This run uses the IHP SG13G2 PDK with a modified .lib file. The gates' delay, capacitance and power values were changed, so the results differ from those of the original IHP SG13G2. The other PDK files (.lef, .gds, wire RC) are unchanged.

File: src/rtl/spi_rdid_master.sv
// spi_rdid_master: reads the JEDEC identification of an SPI flash with the RDID opcode (SPI mode 0)
module spi_rdid_master #(
  parameter logic [7:0] CMD_RDID  = 8'h9F,
  parameter int         RESP_BITS = 24
) (
  input  logic                 clk,
  input  logic                 reset,
  input  logic                 get_rdid,
  output logic                 SPICLK,
  output logic                 SPIMOSI,
  input  logic                 SPIMISO,
  output logic                 SPICS_n,
  output logic                 busy,
  output logic [RESP_BITS-1:0] rdid,
  output logic                 rdid_valid
);
  localparam int CW = $clog2(RESP_BITS);
  typedef enum logic [2:0] {IDLE, START, CMD, READ, DONE} state_t;
  state_t               state_q, state_d;
  logic [RESP_BITS-1:0] sh_q, sh_d, rdid_q, rdid_d;
  logic [CW-1:0]        cnt_q, cnt_d;
  logic                 last_q, last_d;
  logic                 clk_en_q, mosi_q;
  // Opcode and response share one shift register: the opcode leaves from the top while the response fills from the bottom
  always_comb begin
    state_d = state_q;
    sh_d    = sh_q;
    cnt_d   = cnt_q;
    last_d  = last_q;
    rdid_d  = rdid_q;
    case (state_q)
      IDLE:    state_d = get_rdid ? START : IDLE;
      START: begin
        sh_d    = {CMD_RDID, {(RESP_BITS-8){1'b0}}};
        cnt_d   = CW'(7);
        state_d = CMD;
      end
      CMD: begin
        sh_d    = sh_q << 1;
        cnt_d   = (cnt_q == '0) ? CW'(RESP_BITS-1) : cnt_q - 1'b1;
        state_d = (cnt_q == '0) ? READ : CMD;
      end
      READ: begin
        if (last_q) begin
          state_d = DONE;
          last_d  = 1'b0;
          rdid_d  = sh_q;
        end else begin
          sh_d   = {sh_q[RESP_BITS-2:0], SPIMISO};
          cnt_d  = cnt_q - 1'b1;
          last_d = (cnt_q == '0);
        end
      end
      DONE:    state_d = get_rdid ? START : IDLE;
      default: state_d = IDLE;
    endcase
  end
  // Rising-edge state and datapath registers
  always_ff @(posedge clk or posedge reset) begin
    if (reset) begin
      state_q <= IDLE;
      sh_q    <= '0;
      cnt_q   <= '0;
      last_q  <= 1'b0;
      rdid_q  <= '0;
    end else begin
      state_q <= state_d;
      sh_q    <= sh_d;
      cnt_q   <= cnt_d;
      last_q  <= last_d;
      rdid_q  <= rdid_d;
    end
  end
  // Falling-edge launch of MOSI and the clock enable keeps SPICLK glitch-free and MOSI centred on its rise
  always_ff @(negedge clk or posedge reset) begin
    if (reset) begin
      clk_en_q <= 1'b0;
      mosi_q   <= 1'b0;
    end else begin
      clk_en_q <= (state_q == CMD) || (state_q == READ && !last_q);
      mosi_q   <= (state_q == CMD) && sh_q[RESP_BITS-1];
    end
  end
  assign SPICLK     = clk & clk_en_q;
  assign SPIMOSI    = mosi_q;
  assign busy       = (state_q == START) || (state_q == CMD) || (state_q == READ);
  assign SPICS_n    = !busy;
  assign rdid       = rdid_q;
  assign rdid_valid = (state_q == DONE);
endmodule

File: config.mk
export PLATFORM = ihp-sg13g2
export DESIGN_NAME = spi_rdid_master
export DESIGN_NICKNAME = d
export VERILOG_FILES = /design/src/rtl/spi_rdid_master.sv
export SDC_FILE = /design/constraint.sdc
export NUM_CORES = 1
export LEC_CHECK = 0
export BUFFER_PORTS_ARGS = -buffer_cell sg13g2_buf_2
export CORE_UTILIZATION = 61
export DETAILED_ROUTE_END_ITERATION = 10
export GPL_TIMING_DRIVEN = 1
export LIB_FILES = /design/modified/sg13g2_stdcell_typ_1p20V_25C.lib
export PLACE_DENSITY = 0.83
export REMOVE_ABC_BUFFERS = 1
export SLEW_MARGIN = 25
export SYNTH_ARGS = -nofsm -noshare
export SYNTH_HDL_FRONTEND = slang
export SYNTH_SLANG_ARGS = --single-unit
File: constraint.sdc
create_clock -name clk -period 1.2 [get_ports clk]
set_input_delay 0.24 -clock clk [delete_from_list [all_inputs] [get_ports clk]]
set_output_delay 0.24 -clock clk [all_outputs]
set_load 0.05 [all_outputs]
File: ihp-sg13g2_excerpts/config.mk
# Some lines of ihp-sg13g2/config.mk
# The design's config.mk overrides what is set with ?=.
export DONT_USE_CELLS += \
sg13g2_lgcp_1 \
sg13g2_sighold \
sg13g2_slgcp_1 \
sg13g2_dfrbp_2
export IO_PLACER_V ?= Metal2
export IO_PLACER_H ?= Metal3
export MIN_ROUTING_LAYER    ?= Metal2
export MAX_ROUTING_LAYER    ?= Metal5
File: ihp-sg13g2_excerpts/tech.lef
# Some lines of ihp-sg13g2/lef/sg13g2_tech.lef
LAYER Metal1
  TYPE ROUTING ;
  DIRECTION HORIZONTAL ;
  PITCH 0.42 ;
  WIDTH 0.16 ;
END Metal1
LAYER Metal2
  TYPE ROUTING ;
  DIRECTION VERTICAL ;
  PITCH 0.48 ;
  WIDTH 0.20 ;
END Metal2
LAYER Metal3
  TYPE ROUTING ;
  DIRECTION HORIZONTAL ;
  PITCH 0.42 ;
  WIDTH 0.20 ;
END Metal3
LAYER Metal4
  TYPE ROUTING ;
  DIRECTION VERTICAL ;
  PITCH 0.48 ;
  WIDTH 0.20 ;
END Metal4
LAYER Metal5
  TYPE ROUTING ;
  DIRECTION HORIZONTAL ;
  PITCH 0.42 ;
  WIDTH 0.20 ;
END Metal5
# Some lines of ihp-sg13g2/lef/sg13g2_stdcell.lef
SITE CoreSite
  CLASS CORE ;
  SIZE 0.48 BY 3.78 ;
END CoreSite
File: ihp-sg13g2_excerpts/setRC.tcl
# Some lines of ihp-sg13g2/setRC.tcl
# Resistance in kohm and capacitance in pF, per um of wire. Final timing uses extracted values instead.
set_layer_rc -layer Metal2 -resistance 2.53519E-03 -capacitance 1.69121E-04
set_layer_rc -layer Metal3 -resistance 1.54329E-03 -capacitance 1.82832E-04
set_layer_rc -layer Metal4 -resistance 6.31424E-04 -capacitance 1.66454E-04
set_layer_rc -layer Metal5 -resistance 6.84051E-04 -capacitance 8.57431E-05
set_wire_rc -signal -resistance 2.07259E-03 -capacitance 1.73072E-04
set_wire_rc -clock -resistance 2.48603E-03 -capacitance 1.44812E-04
File: ihp-sg13g2_excerpts/modified/cells.lib
/* Modified .lib (not the original IHP SG13G2 values) */
/* An excerpt, not the whole library; the values are the modified ones that the flow read. It holds,
   for a selection of cell families, the type with the most instances after synthesis of run 1. The
   tables are samples, cut to their first index points. Other cells, attributes and tables are
   omitted. */
/* /design/modified/sg13g2_stdcell_typ_1p20V_25C.lib (modified) */
library (sg13g2_stdcell_typ_1p20V_25C) {
  delay_model : table_lookup;
  capacitive_load_unit (1,pf);
  leakage_power_unit : "1pW";
  time_unit : "1ns";
  voltage_unit : "1V";
  input_threshold_pct_fall : 50;
  input_threshold_pct_rise : 50;
  nom_voltage : 1.2;
  output_threshold_pct_fall : 50;
  output_threshold_pct_rise : 50;
  slew_lower_threshold_pct_fall : 20;
  slew_lower_threshold_pct_rise : 20;
  slew_upper_threshold_pct_fall : 80;
  slew_upper_threshold_pct_rise : 80;
  power_lut_template (POWER_7x7ds1) {
    variable_1 : input_transition_time;
    variable_2 : total_output_net_capacitance;
  }
  lu_table_template (TIMING_DELAY_7x7ds1) {
    variable_1 : input_net_transition;
    variable_2 : total_output_net_capacitance;
  }
  power_lut_template (passive_POWER_7x1ds1) {
    variable_1 : input_transition_time;
  }
  cell (sg13g2_a22oi_1) {
    area : 10.8486;
    cell_leakage_power : 54.1574;
    pin (Y) {
      direction : "output";
      function : "!((A1*A2)+(B1*B2))";
      timing () {
        related_pin : "A1";
        timing_sense : negative_unate;
        timing_type : combinational;
        cell_rise (TIMING_DELAY_7x7ds1) {
          index_1 ("0.0186, 0.0966");
          index_2 ("0.001, 0.0234, 0.039");
          values ( \
            "0.0421787, 0.144729, 0.215078", \
            "0.0639818, 0.170708, 0.241348" \
          );
        }
      }
    }
    pin (A1) {
      direction : "input";
      capacitance : 0.0022346;
      rise_capacitance : 0.00221801;
      fall_capacitance : 0.00225119;
    }
    pin (A2) {
      direction : "input";
      capacitance : 0.0022289;
      rise_capacitance : 0.00226588;
      fall_capacitance : 0.00219192;
    }
    pin (B1) {
      direction : "input";
      capacitance : 0.00218727;
      rise_capacitance : 0.00228604;
      fall_capacitance : 0.0020885;
    }
    pin (B2) {
      direction : "input";
      capacitance : 0.00217108;
      rise_capacitance : 0.00221673;
      fall_capacitance : 0.00212544;
    }
  }
  cell (sg13g2_and2_1) {
    area : 9.072;
    cell_leakage_power : 60.5484;
    pin (X) {
      direction : "output";
      function : "(A*B)";
      timing () {
        related_pin : "A";
        timing_sense : positive_unate;
        timing_type : combinational;
        cell_rise (TIMING_DELAY_7x7ds1) {
          index_1 ("0.0186, 0.0966");
          index_2 ("0.001, 0.0234, 0.039");
          values ( \
            "0.052375, 0.106715, 0.14124", \
            "0.0778049, 0.132914, 0.167379" \
          );
        }
      }
    }
    pin (A) {
      direction : "input";
      capacitance : 0.00221203;
      rise_capacitance : 0.0022136;
      fall_capacitance : 0.00221044;
    }
    pin (B) {
      direction : "input";
      capacitance : 0.00220642;
      rise_capacitance : 0.00225286;
      fall_capacitance : 0.00215998;
    }
  }
  cell (sg13g2_buf_8) {
    area : 23.5872;
    cell_leakage_power : 519.518;
    pin (X) {
      direction : "output";
      function : "A";
      timing () {
        related_pin : "A";
        timing_sense : positive_unate;
        timing_type : combinational;
        cell_rise (TIMING_DELAY_7x7ds1) {
          index_1 ("0.0186, 0.0966");
          index_2 ("0.001, 0.1872, 0.312");
          values ( \
            "0.0391093, 0.0900977, 0.120805", \
            "0.0655749, 0.117387, 0.147989" \
          );
        }
      }
    }
    pin (A) {
      direction : "input";
      capacitance : 0.00865144;
      rise_capacitance : 0.00879594;
      fall_capacitance : 0.00850695;
    }
  }
  cell (sg13g2_dfrbpq_1) {
    area : 48.9888;
    cell_leakage_power : 199.101;
    pin (Q) {
      direction : "output";
      function : "IQ";
      timing () {
        related_pin : "CLK";
        timing_sense : non_unate;
        timing_type : rising_edge;
        cell_rise (TIMING_DELAY_7x7ds1) {
          index_1 ("0.0186, 0.0966, 0.174");
          index_2 ("0.001, 0.0234");
          values ( \
            "0.0859716, 0.121856", \
            "0.106636, 0.142836", \
            "0.120754, 0.156888" \
          );
        }
      }
    }
    pin (CLK) {
      direction : "input";
      capacitance : 0.00218805;
      rise_capacitance : 0.00234579;
      fall_capacitance : 0.00200402;
      internal_power () {
        rise_power (passive_POWER_7x1ds1) {
          index_1 ("0.0186, 0.0966");
          values ( \
            "0.0174539, 0.0168436" \
          );
        }
      }
    }
    pin (D) {
      direction : "input";
      capacitance : 0.0011215;
      rise_capacitance : 0.00111353;
      fall_capacitance : 0.00112948;
    }
    pin (RESET_B) {
      direction : "input";
      capacitance : 0.00401846;
      rise_capacitance : 0.00402631;
      fall_capacitance : 0.00401192;
    }
    ff (IQ,IQN) {
      clear : "RESET_B'";
      clocked_on : "CLK";
      next_state : "D";
    }
  }
  cell (sg13g2_inv_1) {
    area : 5.4432;
    cell_leakage_power : 37.1719;
    pin (Y) {
      direction : "output";
      function : "!(A)";
      timing () {
        related_pin : "A";
        timing_sense : negative_unate;
        timing_type : combinational;
        cell_rise (TIMING_DELAY_7x7ds1) {
          index_1 ("0.0186, 0.0966, 0.174");
          index_2 ("0.001, 0.0234, 0.039");
          values ( \
            "0.0108993, 0.0449954, 0.0679126", \
            "0.0211117, 0.0675109, 0.0913413", \
            "0.0262134, 0.0853459, 0.111956" \
          );
        }
      }
    }
    pin (A) {
      direction : "input";
      capacitance : 0.00243733;
      rise_capacitance : 0.00248132;
      fall_capacitance : 0.00239335;
    }
  }
  cell (sg13g2_mux2_1) {
    area : 18.144;
    cell_leakage_power : 145.34;
    pin (X) {
      direction : "output";
      function : "(!S*A0)+(S*A1)";
      timing () {
        related_pin : "A0";
        timing_sense : positive_unate;
        timing_type : combinational;
        cell_rise (TIMING_DELAY_7x7ds1) {
          index_1 ("0.0186, 0.0966");
          index_2 ("0.001, 0.0234");
          values ( \
            "0.0513233, 0.0972002", \
            "0.0743939, 0.120487" \
          );
        }
      }
      internal_power () {
        related_pin : "S";
        rise_power (POWER_7x7ds1) {
          index_1 ("0.0186, 0.0966");
          index_2 ("0.001, 0.0234");
          values ( \
            "0.0144321, 0.0150372", \
            "0.0142868, 0.0148613" \
          );
        }
      }
    }
    pin (A0) {
      direction : "input";
      capacitance : 0.00264152;
      rise_capacitance : 0.00268186;
      fall_capacitance : 0.00260118;
    }
    pin (A1) {
      direction : "input";
      capacitance : 0.00274038;
      rise_capacitance : 0.00278056;
      fall_capacitance : 0.0027002;
    }
    pin (S) {
      direction : "input";
      capacitance : 0.00479779;
      rise_capacitance : 0.00484176;
      fall_capacitance : 0.00475383;
    }
  }
  cell (sg13g2_nand2_1) {
    area : 7.2576;
    cell_leakage_power : 58.4968;
    pin (Y) {
      direction : "output";
      function : "!(A*B)";
      timing () {
        related_pin : "A";
        timing_sense : negative_unate;
        timing_type : combinational;
        cell_rise (TIMING_DELAY_7x7ds1) {
          index_1 ("0.0186, 0.0966, 0.174");
          index_2 ("0.001, 0.0234");
          values ( \
            "0.0213549, 0.0816487", \
            "0.0410833, 0.121742", \
            "0.0509285, 0.15351" \
          );
        }
      }
    }
    pin (A) {
      direction : "input";
      capacitance : 0.00277049;
      rise_capacitance : 0.00281053;
      fall_capacitance : 0.00273045;
    }
    pin (B) {
      direction : "input";
      capacitance : 0.002859;
      rise_capacitance : 0.00297219;
      fall_capacitance : 0.00274579;
    }
  }
  cell (sg13g2_nor3_1) {
    area : 9.072;
    cell_leakage_power : 37.0828;
    pin (Y) {
      direction : "output";
      function : "!(A+B+C)";
      timing () {
        related_pin : "A";
        timing_sense : negative_unate;
        timing_type : combinational;
        cell_rise (TIMING_DELAY_7x7ds1) {
          index_1 ("0.0186, 0.0966");
          index_2 ("0.001, 0.0234");
          values ( \
            "0.0514336, 0.184653", \
            "0.0685678, 0.202999" \
          );
        }
      }
    }
    pin (A) {
      direction : "input";
      capacitance : 0.0021378;
      rise_capacitance : 0.00210879;
      fall_capacitance : 0.00216679;
    }
    pin (B) {
      direction : "input";
      capacitance : 0.0021458;
      rise_capacitance : 0.00213898;
      fall_capacitance : 0.00215263;
    }
    pin (C) {
      direction : "input";
      capacitance : 0.00205812;
      rise_capacitance : 0.00211309;
      fall_capacitance : 0.00200315;
    }
  }
  cell (sg13g2_o21ai_1) {
    area : 9.072;
    cell_leakage_power : 55.7216;
    pin (Y) {
      direction : "output";
      function : "!((A1+A2)*B1)";
      timing () {
        related_pin : "A1";
        timing_sense : negative_unate;
        timing_type : combinational;
        cell_rise (TIMING_DELAY_7x7ds1) {
          index_1 ("0.0186, 0.0966");
          index_2 ("0.001, 0.0234");
          values ( \
            "0.0661731, 0.221391", \
            "0.0943948, 0.253472" \
          );
        }
      }
      internal_power () {
        related_pin : "B1";
        rise_power (POWER_7x7ds1) {
          index_1 ("0.0186, 0.0966");
          index_2 ("0.001, 0.0234, 0.039");
          values ( \
            "0.00321062, 0.00418424, 0.00416979", \
            "0.00291987, 0.00373678, 0.00381066" \
          );
        }
      }
    }
    pin (A1) {
      direction : "input";
      capacitance : 0.00333783;
      rise_capacitance : 0.00342954;
      fall_capacitance : 0.00324613;
    }
    pin (A2) {
      direction : "input";
      capacitance : 0.00330719;
      rise_capacitance : 0.00349226;
      fall_capacitance : 0.00312212;
    }
    pin (B1) {
      direction : "input";
      capacitance : 0.00317753;
      rise_capacitance : 0.00326662;
      fall_capacitance : 0.00308844;
    }
  }
  cell (sg13g2_or2_2) {
    area : 10.8864;
    cell_leakage_power : 114.321;
    pin (X) {
      direction : "output";
      function : "(A+B)";
      timing () {
        related_pin : "A";
        timing_sense : positive_unate;
        timing_type : combinational;
        cell_rise (TIMING_DELAY_7x7ds1) {
          index_1 ("0.0186, 0.0966, 0.174");
          index_2 ("0.001, 0.0468");
          values ( \
            "0.0372833, 0.0773847", \
            "0.0605483, 0.10108", \
            "0.0764411, 0.118173" \
          );
        }
      }
    }
    pin (A) {
      direction : "input";
      capacitance : 0.00198943;
      rise_capacitance : 0.00197994;
      fall_capacitance : 0.00199893;
    }
    pin (B) {
      direction : "input";
      capacitance : 0.00184974;
      rise_capacitance : 0.00189218;
      fall_capacitance : 0.00180729;
    }
  }
}
(results with the modified .lib)
* Use of the excerpt's cells after synthesis of run 1
Instances and area:
- dfrbpq_1 | count 59, area 2890.3 sq um
- mux2_1 | count 24, area 435.5 sq um
- o21ai_1 | count 23, area 208.7 sq um
- nand2_1 | count 23, area 166.9 sq um
- inv_1 | count 21, area 114.3 sq um
- a22oi_1 | count 9, area 97.6 sq um
- buf_8 | count 4, area 94.3 sq um
- nor3_1 | count 3, area 27.2 sq um
- and2_1 | count 2, area 18.1 sq um
- or2_2 | count 1, area 10.9 sq um
- other types (14) | count 29, area 406.4 sq um
- all cells | count 198, area 4470.3 sq um

(results with the modified .lib)
==> metrics, run 1 <==
status=finished with violations; violated checks=max-fanout violations, negative setup slack; post-route ant nets=0; startpoint types=flip-flop; overall die height=120.6 um; # fillers=302; Clock Skew=0.02230 ns; Mapped Cells=198; Max stage delay on crit path=0.09 ns; standard-cell rows=22; drt pass-1 iters=4; Post-CTS Hold Fix Bufs=0; Crit path max-delay family=flip-flops; final count of pins violating max slew=0; Distinct cells, synth=24; initial antenna violation count=0; Vias/cell=5.836; Synth top area share=64.66%; Non-Filler Instances=281; Worst VDD drop=15,010 uV; max-fanout violation count=1; mux cell area share after synthesis=10.19%; CP max stage cell=dfrbpq_1; vias in the first global route=1,662; power density cells=1986 nW/um^2; Yosys Warn Count=1; Final WS setup=-0.1056 ns; Post-CTS Setup Repair Bufs=0; Initial Util=63.28%; critical path capture point type=output pin; Worst Tran Pin Value=0.1692 ns; Max FO, Critical Path=1; post-synthesis compound-gate area fraction=8.150%; crit path buf inv count=1; largest family of logic cells by synthesized area=multiplexers; Worst Hold Class=input pin to flip-flop; most frequent cell after synthesis=dfrbpq_1; # Taps=0; wire per inst=24.45 um; Synth Register Bits=59; worst skew pair latency=0.27 ns; fin nets=272; Final Wtd Congestion=0.4546; FF-to-FF setup slack=0.19 ns; slew margin rel.=93.25%; simple-gate portion of the synthesized area=8.158%; WL Metal2=3.780 mm; xor and xnor area share after synthesis=0%; Clk pin slew, worst setup/hold paths=0.02 ns; arrival time worst endpoint=1.07 ns; Fin. Hold Viols=0; GRT overflow=0; Initial DRC Count=63; DRC=0; first-pass GRT wire length=10.95 mm; # diodes=0; die width=120.6 um; Leakage=81.74 nW; top cells by area, synth=dfrbpq_1, mux2_1, o21ai_1, nand2_1, buf_16; crit path cell chain=and2_1 -> buf_8; CP Class=flip-flop to output pin; Top FF cell, synth=dfrbpq_1; Ports=33; maximum capacitance violations=0; Yosys top cell by area=dfrbpq_1; hpwl dp=4.638 mm; share of cells above drive strength 1=22.42%; Synth Cell Area=4471 um^2; Final Total Pwr=10.46 mW; WL Metal3=2.554 mm; RSZ-0062 raised after global routing=yes; endpoints failing setup=3; Core Region=7065 um^2; Seq/Total Area, Yosys=64.66%; worst path required time=0.96 ns; Die Area=14,550 um^2; Avg Synthesized Cell Area=22.58 um^2; Global Route Usage Sum=7.122%; largest net degree at the start of global routing=17; Metal4 wire length=535 um; hold slack=0.1315 ns; placed insts=245; Routed WL=6.870 mm; Area Growth Syn to Fin=17.78%; CTS tree=built; top post-synthesis cells by count=dfrbpq_1, mux2_1, nand2_1, o21ai_1, inv_1; # port buffers=32; Vias=1,640
-- worst min-delay path, cell delays in order --
cell and delay [ns]:
buf_2 0.04, a22oi_1 0.04, o21ai_1 0.06
-- final cells by class --
class	instances	area [um^2]	share of cell area [%]
inverters	22	130.6	2.481
repair buffers	55	469.9	8.925
clock buffers	36	577.0	10.96
multi-input cells	107	1185	22.50
clock inverters	2	10.89	0.2068
flip-flops and latches	59	2892	54.93
-- cells by family after synthesis --
family / Yosys count
flip-flops: 59
AND/OR/NAND/NOR: 44
AO/OA/AOI/OAI: 38
buffers and inverters: 32
multiplexers: 25
-- layout by cell type (no fill, tap or decap) --
cell / instances
dfrbpq_1: 58
buf_2: 35
buf_1: 34
mux2_1: 24
nand2_1: 23
o21ai_1: 23
inv_1: 22
buf_8: 18
a22oi_1: 9
a21oi_1: 5
buf_4: 4
nand2b_1: 3
nand3_1: 3
nor3_1: 3
nor2_1: 3
and2_1: 2
inv_4: 2
nor4_1: 2
dfrbpq_2: 1
nor2b_2: 1
or2_2: 1
mux2_2: 1
nor2b_1: 1
and3_1: 1
or2_1: 1
a21o_1: 1
-- state kept, by name, summed over array words and instances, names as in the netlist --
register and flops:
clk_en_q 1, cnt_q 5, SPIMOSI 1, rdid 24, sh_q 24, last_q 1
state_q 3
-- path summary, 6_finish.rpt --
path                       startpoint  endpoint  cells past startpoint
max                          clk_en_q    SPICLK                      2
min                           SPIMISO   sh_q[0]                      3
max reg2reg                state_q[1]  clk_en_q                      3
min reg2reg                  sh_q[18]  sh_q[19]                      2
max in group asynchronous       reset  clk_en_q                      2
min in group asynchronous       reset   rdid[3]                      3
-- layer usage --
layer   part of all wire (%)  GRT usage, %  vias to the layer above
Metal1                     -             -                      860
Metal2                    55         19.07                      717
Metal3                    37         9.505                       63
Metal4                   7.8         1.215                        0
Metal5                     0             0                        -
-- where the power goes --
| group | total, mW | internal, mW | switching [mW] |
|---|---|---|---|
| sequential | 5.92 | 5.67 | 0.248 |
| clock | 2.59 | 1.95 | 0.643 |
| combinational | 1.95 | 0.952 | 0.999 |
| total | 10.5 | 8.57 | 1.89 |
-- metrics by stage --
stage	setup slack, ns	util (%)	setup TNS, ns	cell area (um^2)
floorplan	-0.1431	-	-0.2862	4211
global placement	0.1266	66.18	0	4676
detailed placement	0.1264	66.18	0	4676
CTS	-0.1150	74.50	-0.1652	5264
global route	-0.1316	74.52	-0.1957	5265
finish	-0.1056	74.52	-0.1459	5265
-- timing repair --
action | CTS | global route
setup endpoints to repair | 3 | 3
pin swaps | 1 | 0
resized for setup | 4 | 1
No activity file was read; power rests on OpenSTA's default activity.
==> run 2: changes to the inputs <==
--- a/config.mk
+++ b/config.mk
@@ -9,6 +9,7 @@
 export CORE_UTILIZATION = 61
 export DETAILED_ROUTE_END_ITERATION = 10
 export GPL_TIMING_DRIVEN = 1
+export HOLD_SLACK_MARGIN = 0.15
 export LIB_FILES = /design/modified/sg13g2_stdcell_typ_1p20V_25C.lib
 export PLACE_DENSITY = 0.83
 export REMOVE_ABC_BUFFERS = 1
(results with the modified .lib)
==> run 2 against run 1 <==
  * The run still ends with max-fanout violations, negative setup slack unresolved
  * Global-route usage hardly changed
  * Count of clock-buffer cells in the layout stayed put
  * Via count is 0.73% higher
  * Sequential cell count stayed put
  * Die area stayed put
  * Utilization is 0.23 points higher
  * Non-clock buffer count is 1 higher
  * First-iteration DRC count is 1.6% higher
  * Sequential share of layout area is 0.17 points lower
  * Worst hold slack better by 0.034 ns
  * Final cell count is 0.36% higher
  * Clock power hardly changed
  * Largest cell class unchanged
==> metrics, run 2 (same netlist as run 1, synthesis figures left out) <==
Final Wtd Congestion=0.4546; drt pass-1 iters=4; Finished Core Util=74.76%; startpoint types=flip-flop; Global Route Usage Sum=7.136%; Leakage=81.41 nW; Max stage delay on crit path=0.09 ns; vias in the first global route=1,668; critical path capture point type=output pin; endpoints failing setup=3; R2R depth=3; hpwl dp=4.638 mm; CP Class=flip-flop to output pin; hold path cells=4; Crit path max-delay family=flip-flops; area post-placement=4676 um^2; final count of pins violating max slew=0; Initial DRC Count=64; violated checks=max-fanout violations, negative setup slack; Internal Pwr Total=8.572 mW; crit path cell chain=and2_1 -> buf_8; Finished Cell Area=5282 um^2; # diodes=0; Ports=33; stages on the worst setup path=2; placed insts=245; Reg power frac=56.6%; RSZ-0062 raised after global routing=yes; fin nets=273; clock share of power=24.8%; Initial Util=63.28%; Routed WL=6.887 mm; Vias/cell=5.858; Clk pin slew, worst setup/hold paths=0.02 ns; Core Region=7065 um^2; Non-Filler Instances=282; # Taps=0; post-route ant nets=0; arrival time worst endpoint=1.07 ns; die width=120.6 um; Worst Tran Pin Value=0.1689 ns; Die Area=14,550 um^2; Max FO, Critical Path=1; power density cells=1981 nW/um^2; largest net degree at the start of global routing=17; status=finished with violations; Sw Ratio=18.06%; Net Switching=1.889 mW; Final Total Pwr=10.46 mW; GRT overflow=0; slew margin rel.=93.26%; Worst Hold Class=input pin to flip-flop; CTS tree=built; worst skew pair latency=0.27 ns; Area Growth Syn to Fin=18.14%; Fin. Hold Viols=0; max-fanout violation count=1; # fillers=301; share of cells above drive strength 1=22.34%; commonest cells after routing, fill and taps aside=dfrbpq_1, buf_2, buf_1; Final WS setup=-0.1052 ns; Clock Skew=0.02220 ns; CP max stage cell=dfrbpq_1; first-pass GRT wire length=10.97 mm; crit path buf inv count=1; commonest non-fill, non-tap cell in the layout=dfrbpq_1; overall die height=120.6 um; worst path required time=0.96 ns; # port buffers=32; Vias=1,652; Worst VDD drop=15,020 uV; maximum capacitance violations=0; initial antenna violation count=0; DRC=0; wire per inst=24.42 um; Comb pwr share=18.7%; standard-cell rows=22
==> run 2: cell types whose count changed in the layout (fill, tap and decap cells not counted) <==
cell,delta
dlygate4sd3_1,+1
==> run 2: layout make-up <==
class	instances	area, um^2	share of cell area [%]
multi-input combinational	107	1185	22.43
inverter	22	130.6	2.473
clock inverter	2	10.89	0.2061
timing repair buffer	56	486.3	9.206
sequential	59	2892	54.76
clock buffer	36	577.0	10.92
==> run 2: what timing repair did <==
action,CTS,global route
resized for setup,4,1
hold buffers,1,0
setup buffers,0,0
setup endpoints to repair,3,3
hold endpoints to repair,1,0
cloned,0,0
pin swaps,1,0
==> run 2: worst paths after layout <==
| kind | end | slack, ns | from |
|---|---|---|---|
| max | SPICLK | -0.11 | clk_en_q |
| min | state_q[0] | 0.17 | get_rdid |
| max reg2reg | clk_en_q | 0.19 | state_q[1] |
| min reg2reg | sh_q[19] | 0.17 | sh_q[18] |
| max in group asynchronous | clk_en_q | 0.46 | reset |
| min in group asynchronous | rdid[3] | 0.18 | reset |
==> run 2: stage by stage <==
step	setup slack, ns	TNS, ns	hold slack [ns]
floorplan	-0.1431	-0.2862	0.1475
global placement	0.1266	0	0.1553
detailed placement	0.1264	0	0.1569
CTS	-0.1150	-0.1652	0.1591
global route	-0.1316	-0.1957	0.1751
finish	-0.1052	-0.1452	0.1652
==> run 2: tightest hold or removal path, delay by kind of cell <==
family / cells / cell delay [ns]
simple gates: 2 / 0.09
buf+inv: 1 / 0.04
compound gates: 1 / 0.04
==> run 2: power groups by stage <==
| stage | combinational [mW] | clock, mW | sequential (mW) |
|---|---|---|---|
| 5_1_grt | 2.09 | 2.72 | 5.99 |
| 4_1_cts | 1.97 | 2.62 | 5.92 |
| 6_report | 1.95 | 2.59 | 5.92 |
| 3_5_place_dp | 1.91 | 0.111 | 5.93 |
| 2_1_floorplan | 0.905 | 0.0831 | 6.33 |
| 3_3_place_gp | 1.89 | 0.111 | 5.91 |
==> run 2: routing by layer <==
layer   track usage [%]  up-vias  routed length (um)
Metal2            19.07      726                3763
Metal3            9.555       64                2580
Metal5                0        -                   0
Metal4            1.215        0                 543
Metal1                -      862                   -
==> run 3: changes to the inputs <==
--- a/config.mk
+++ b/config.mk
@@ -6,12 +6,14 @@
 export NUM_CORES = 1
 export LEC_CHECK = 0
 export BUFFER_PORTS_ARGS = -buffer_cell sg13g2_buf_2
-export CORE_UTILIZATION = 61
+export CELL_PAD_IN_SITES_DETAIL_PLACEMENT = 1
+export CELL_PAD_IN_SITES_GLOBAL_PLACEMENT = 2
+export CORE_UTILIZATION = 44
 export DETAILED_ROUTE_END_ITERATION = 10
 export GPL_TIMING_DRIVEN = 1
 export HOLD_SLACK_MARGIN = 0.15
 export LIB_FILES = /design/modified/sg13g2_stdcell_typ_1p20V_25C.lib
-export PLACE_DENSITY = 0.83
+export PLACE_DENSITY = 0.82
 export REMOVE_ABC_BUFFERS = 1
 export SLEW_MARGIN = 25
 export SYNTH_ARGS = -nofsm -noshare
(results with the modified .lib)
==> run 3 against run 2 <==
  * The flow still finishes with violations (max-fanout violations, negative setup slack)
  * Largest cell class unchanged
  * Global-route usage shrank 1.3 points
  * Sequential power about the same
  * First-iteration DRC count grew 83%
  * Final cell count unchanged
  * Die area up 27%
==> metrics, run 3 (same netlist as run 1, synthesis figures left out) <==
status=finished with violations; violated checks=max-fanout violations, negative setup slack; Worst Hold Class=flip-flop to flip-flop; maximum capacitance violations=0; Ports=33; FF-to-FF setup slack=0.18 ns; Die Area=18,440 um^2; wire per inst=25.34 um; DRC=0; Core Region=9859 um^2; Worst Tran Pin Value=0.1973 ns; worst path required time=0.96 ns; Global Route Usage Sum=5.883%; largest net degree at the start of global routing=17; startpoint types=flip-flop; first-pass GRT wire length=11.57 mm; origin of the worst setup path=clk_en_q; # Taps=0; vias in the first global route=1,789; arrival time worst endpoint=1.06 ns; Metal4 wire length=70 um; max-fanout violation count=1; CTS tree=built; CP Class=flip-flop to output pin; Initial Util=45.34%; initial antenna violation count=0; Max FO, Critical Path=1; Initial DRC Count=117; WL Metal2=4.229 mm; # port buffers=32; GRT overflow=0; WL Metal3=2.847 mm; footprint of the multi-input gates=1185 um^2; CP endpoint=SPICLK; worst skew pair latency=0.27 ns; Routed WL=7.147 mm; Area Growth Syn to Fin=18.43%; die width=135.8 um; fin nets=273; Clk pin slew, worst setup/hold paths=0.02 ns; Fin. Hold Viols=0; commonest cells after routing, fill and taps aside=dfrbpq_1, buf_2, buf_1; hpwl dp=5.212 mm; overall die height=135.8 um; commonest non-fill, non-tap cell in the layout=dfrbpq_1; power density cells=1976 nW/um^2; Final WS setup=-0.1048 ns; R2R depth=3; RSZ-0062 raised after global routing=yes; Vias/cell=5.723; Top Metal Used=Metal4; # diodes=0; Setup TNS Final=-0.1443 ns; FF-to-FF End=clk_en_q; final count of pins violating max slew=0; Worst VDD drop=19,900 uV; Leakage=160.6 nW; RR Startpoint=state_q[1]; Final Wtd Congestion=0.4650; share of cells above drive strength 1=23.05%; endpoints failing setup=3; Storage cell area=2892 um^2; slew margin rel.=92.13%; Clock Skew=0.02358 ns; Vias=1,614; post-route ant nets=0; # fillers=610; critical path capture point type=output pin; drt pass-1 iters=4; standard-cell rows=26; Final Total Pwr=10.46 mW
[run 3: timing repair]
item                                    4_1_cts  5_1_grt
gates resized for setup                       4        1
hold buffers                                  2        0
setup buffers                                 0        0
pin swaps                                     1        0
cloned                                        0        0
endpoints found under the hold margin         2        0
endpoints found under the setup margin        3        3
[run 3: how the worst min path moves through the flow]
stage                         from  depth (start not counted)        to  slack (ns)
after floorplan           sh_q[16]                          2  sh_q[17]        0.15
after global placement    sh_q[17]                          2  sh_q[18]        0.16
after detailed placement  sh_q[19]                          2  sh_q[20]        0.16
after CTS                 sh_q[16]                          2  sh_q[17]        0.16
after global routing      sh_q[19]                          2  sh_q[20]        0.18
final                     sh_q[16]                          2  sh_q[17]        0.16
[run 3: layer usage]
| metal | track usage [%] | up-vias |
|---|---|---|
| Metal5 | 0 | - |
| Metal1 | - | 874 |
| Metal2 | 15.67 | 726 |
| Metal3 | 8.686 | 14 |
| Metal4 | 0 | 0 |
[run 3: through the flow]
stage	setup WS [ns]	instance area, um^2	instances	utilization [%]	hold WS [ns]
finish	-0.1048	5294	282	53.70	0.1622
global route	-0.1424	5294	282	53.70	0.1763
CTS	-0.1162	5293	282	53.68	0.1642
detailed placement	0.1255	4672	244	47.39	0.1594
global placement	0.1265	4672	244	47.39	0.1565
floorplan	-0.1431	4211	189	-	0.1475
[run 3: layout make-up]
type                            instances  share of cell area, %
Clock inverter                          2                 0.2056
Sequential cell                        59                  54.63
Multi-Input combinational cell        107                  22.38
Clock buffer                           36                  10.90
Timing Repair Buffer                   56                  9.424
Inverter                               22                  2.467
[run 3: power by group]
group | switching [mW] | internal, mW
clock network | 0.643 | 1.95
registers | 0.251 | 5.67
logic | 0.992 | 0.957
total | 1.89 | 8.58
[run 3: worst max-delay path: stages (launching register included)]
cell and delay [ns]:
dfrbpq_1 0.09, and2_1 0.07, buf_8 0.06
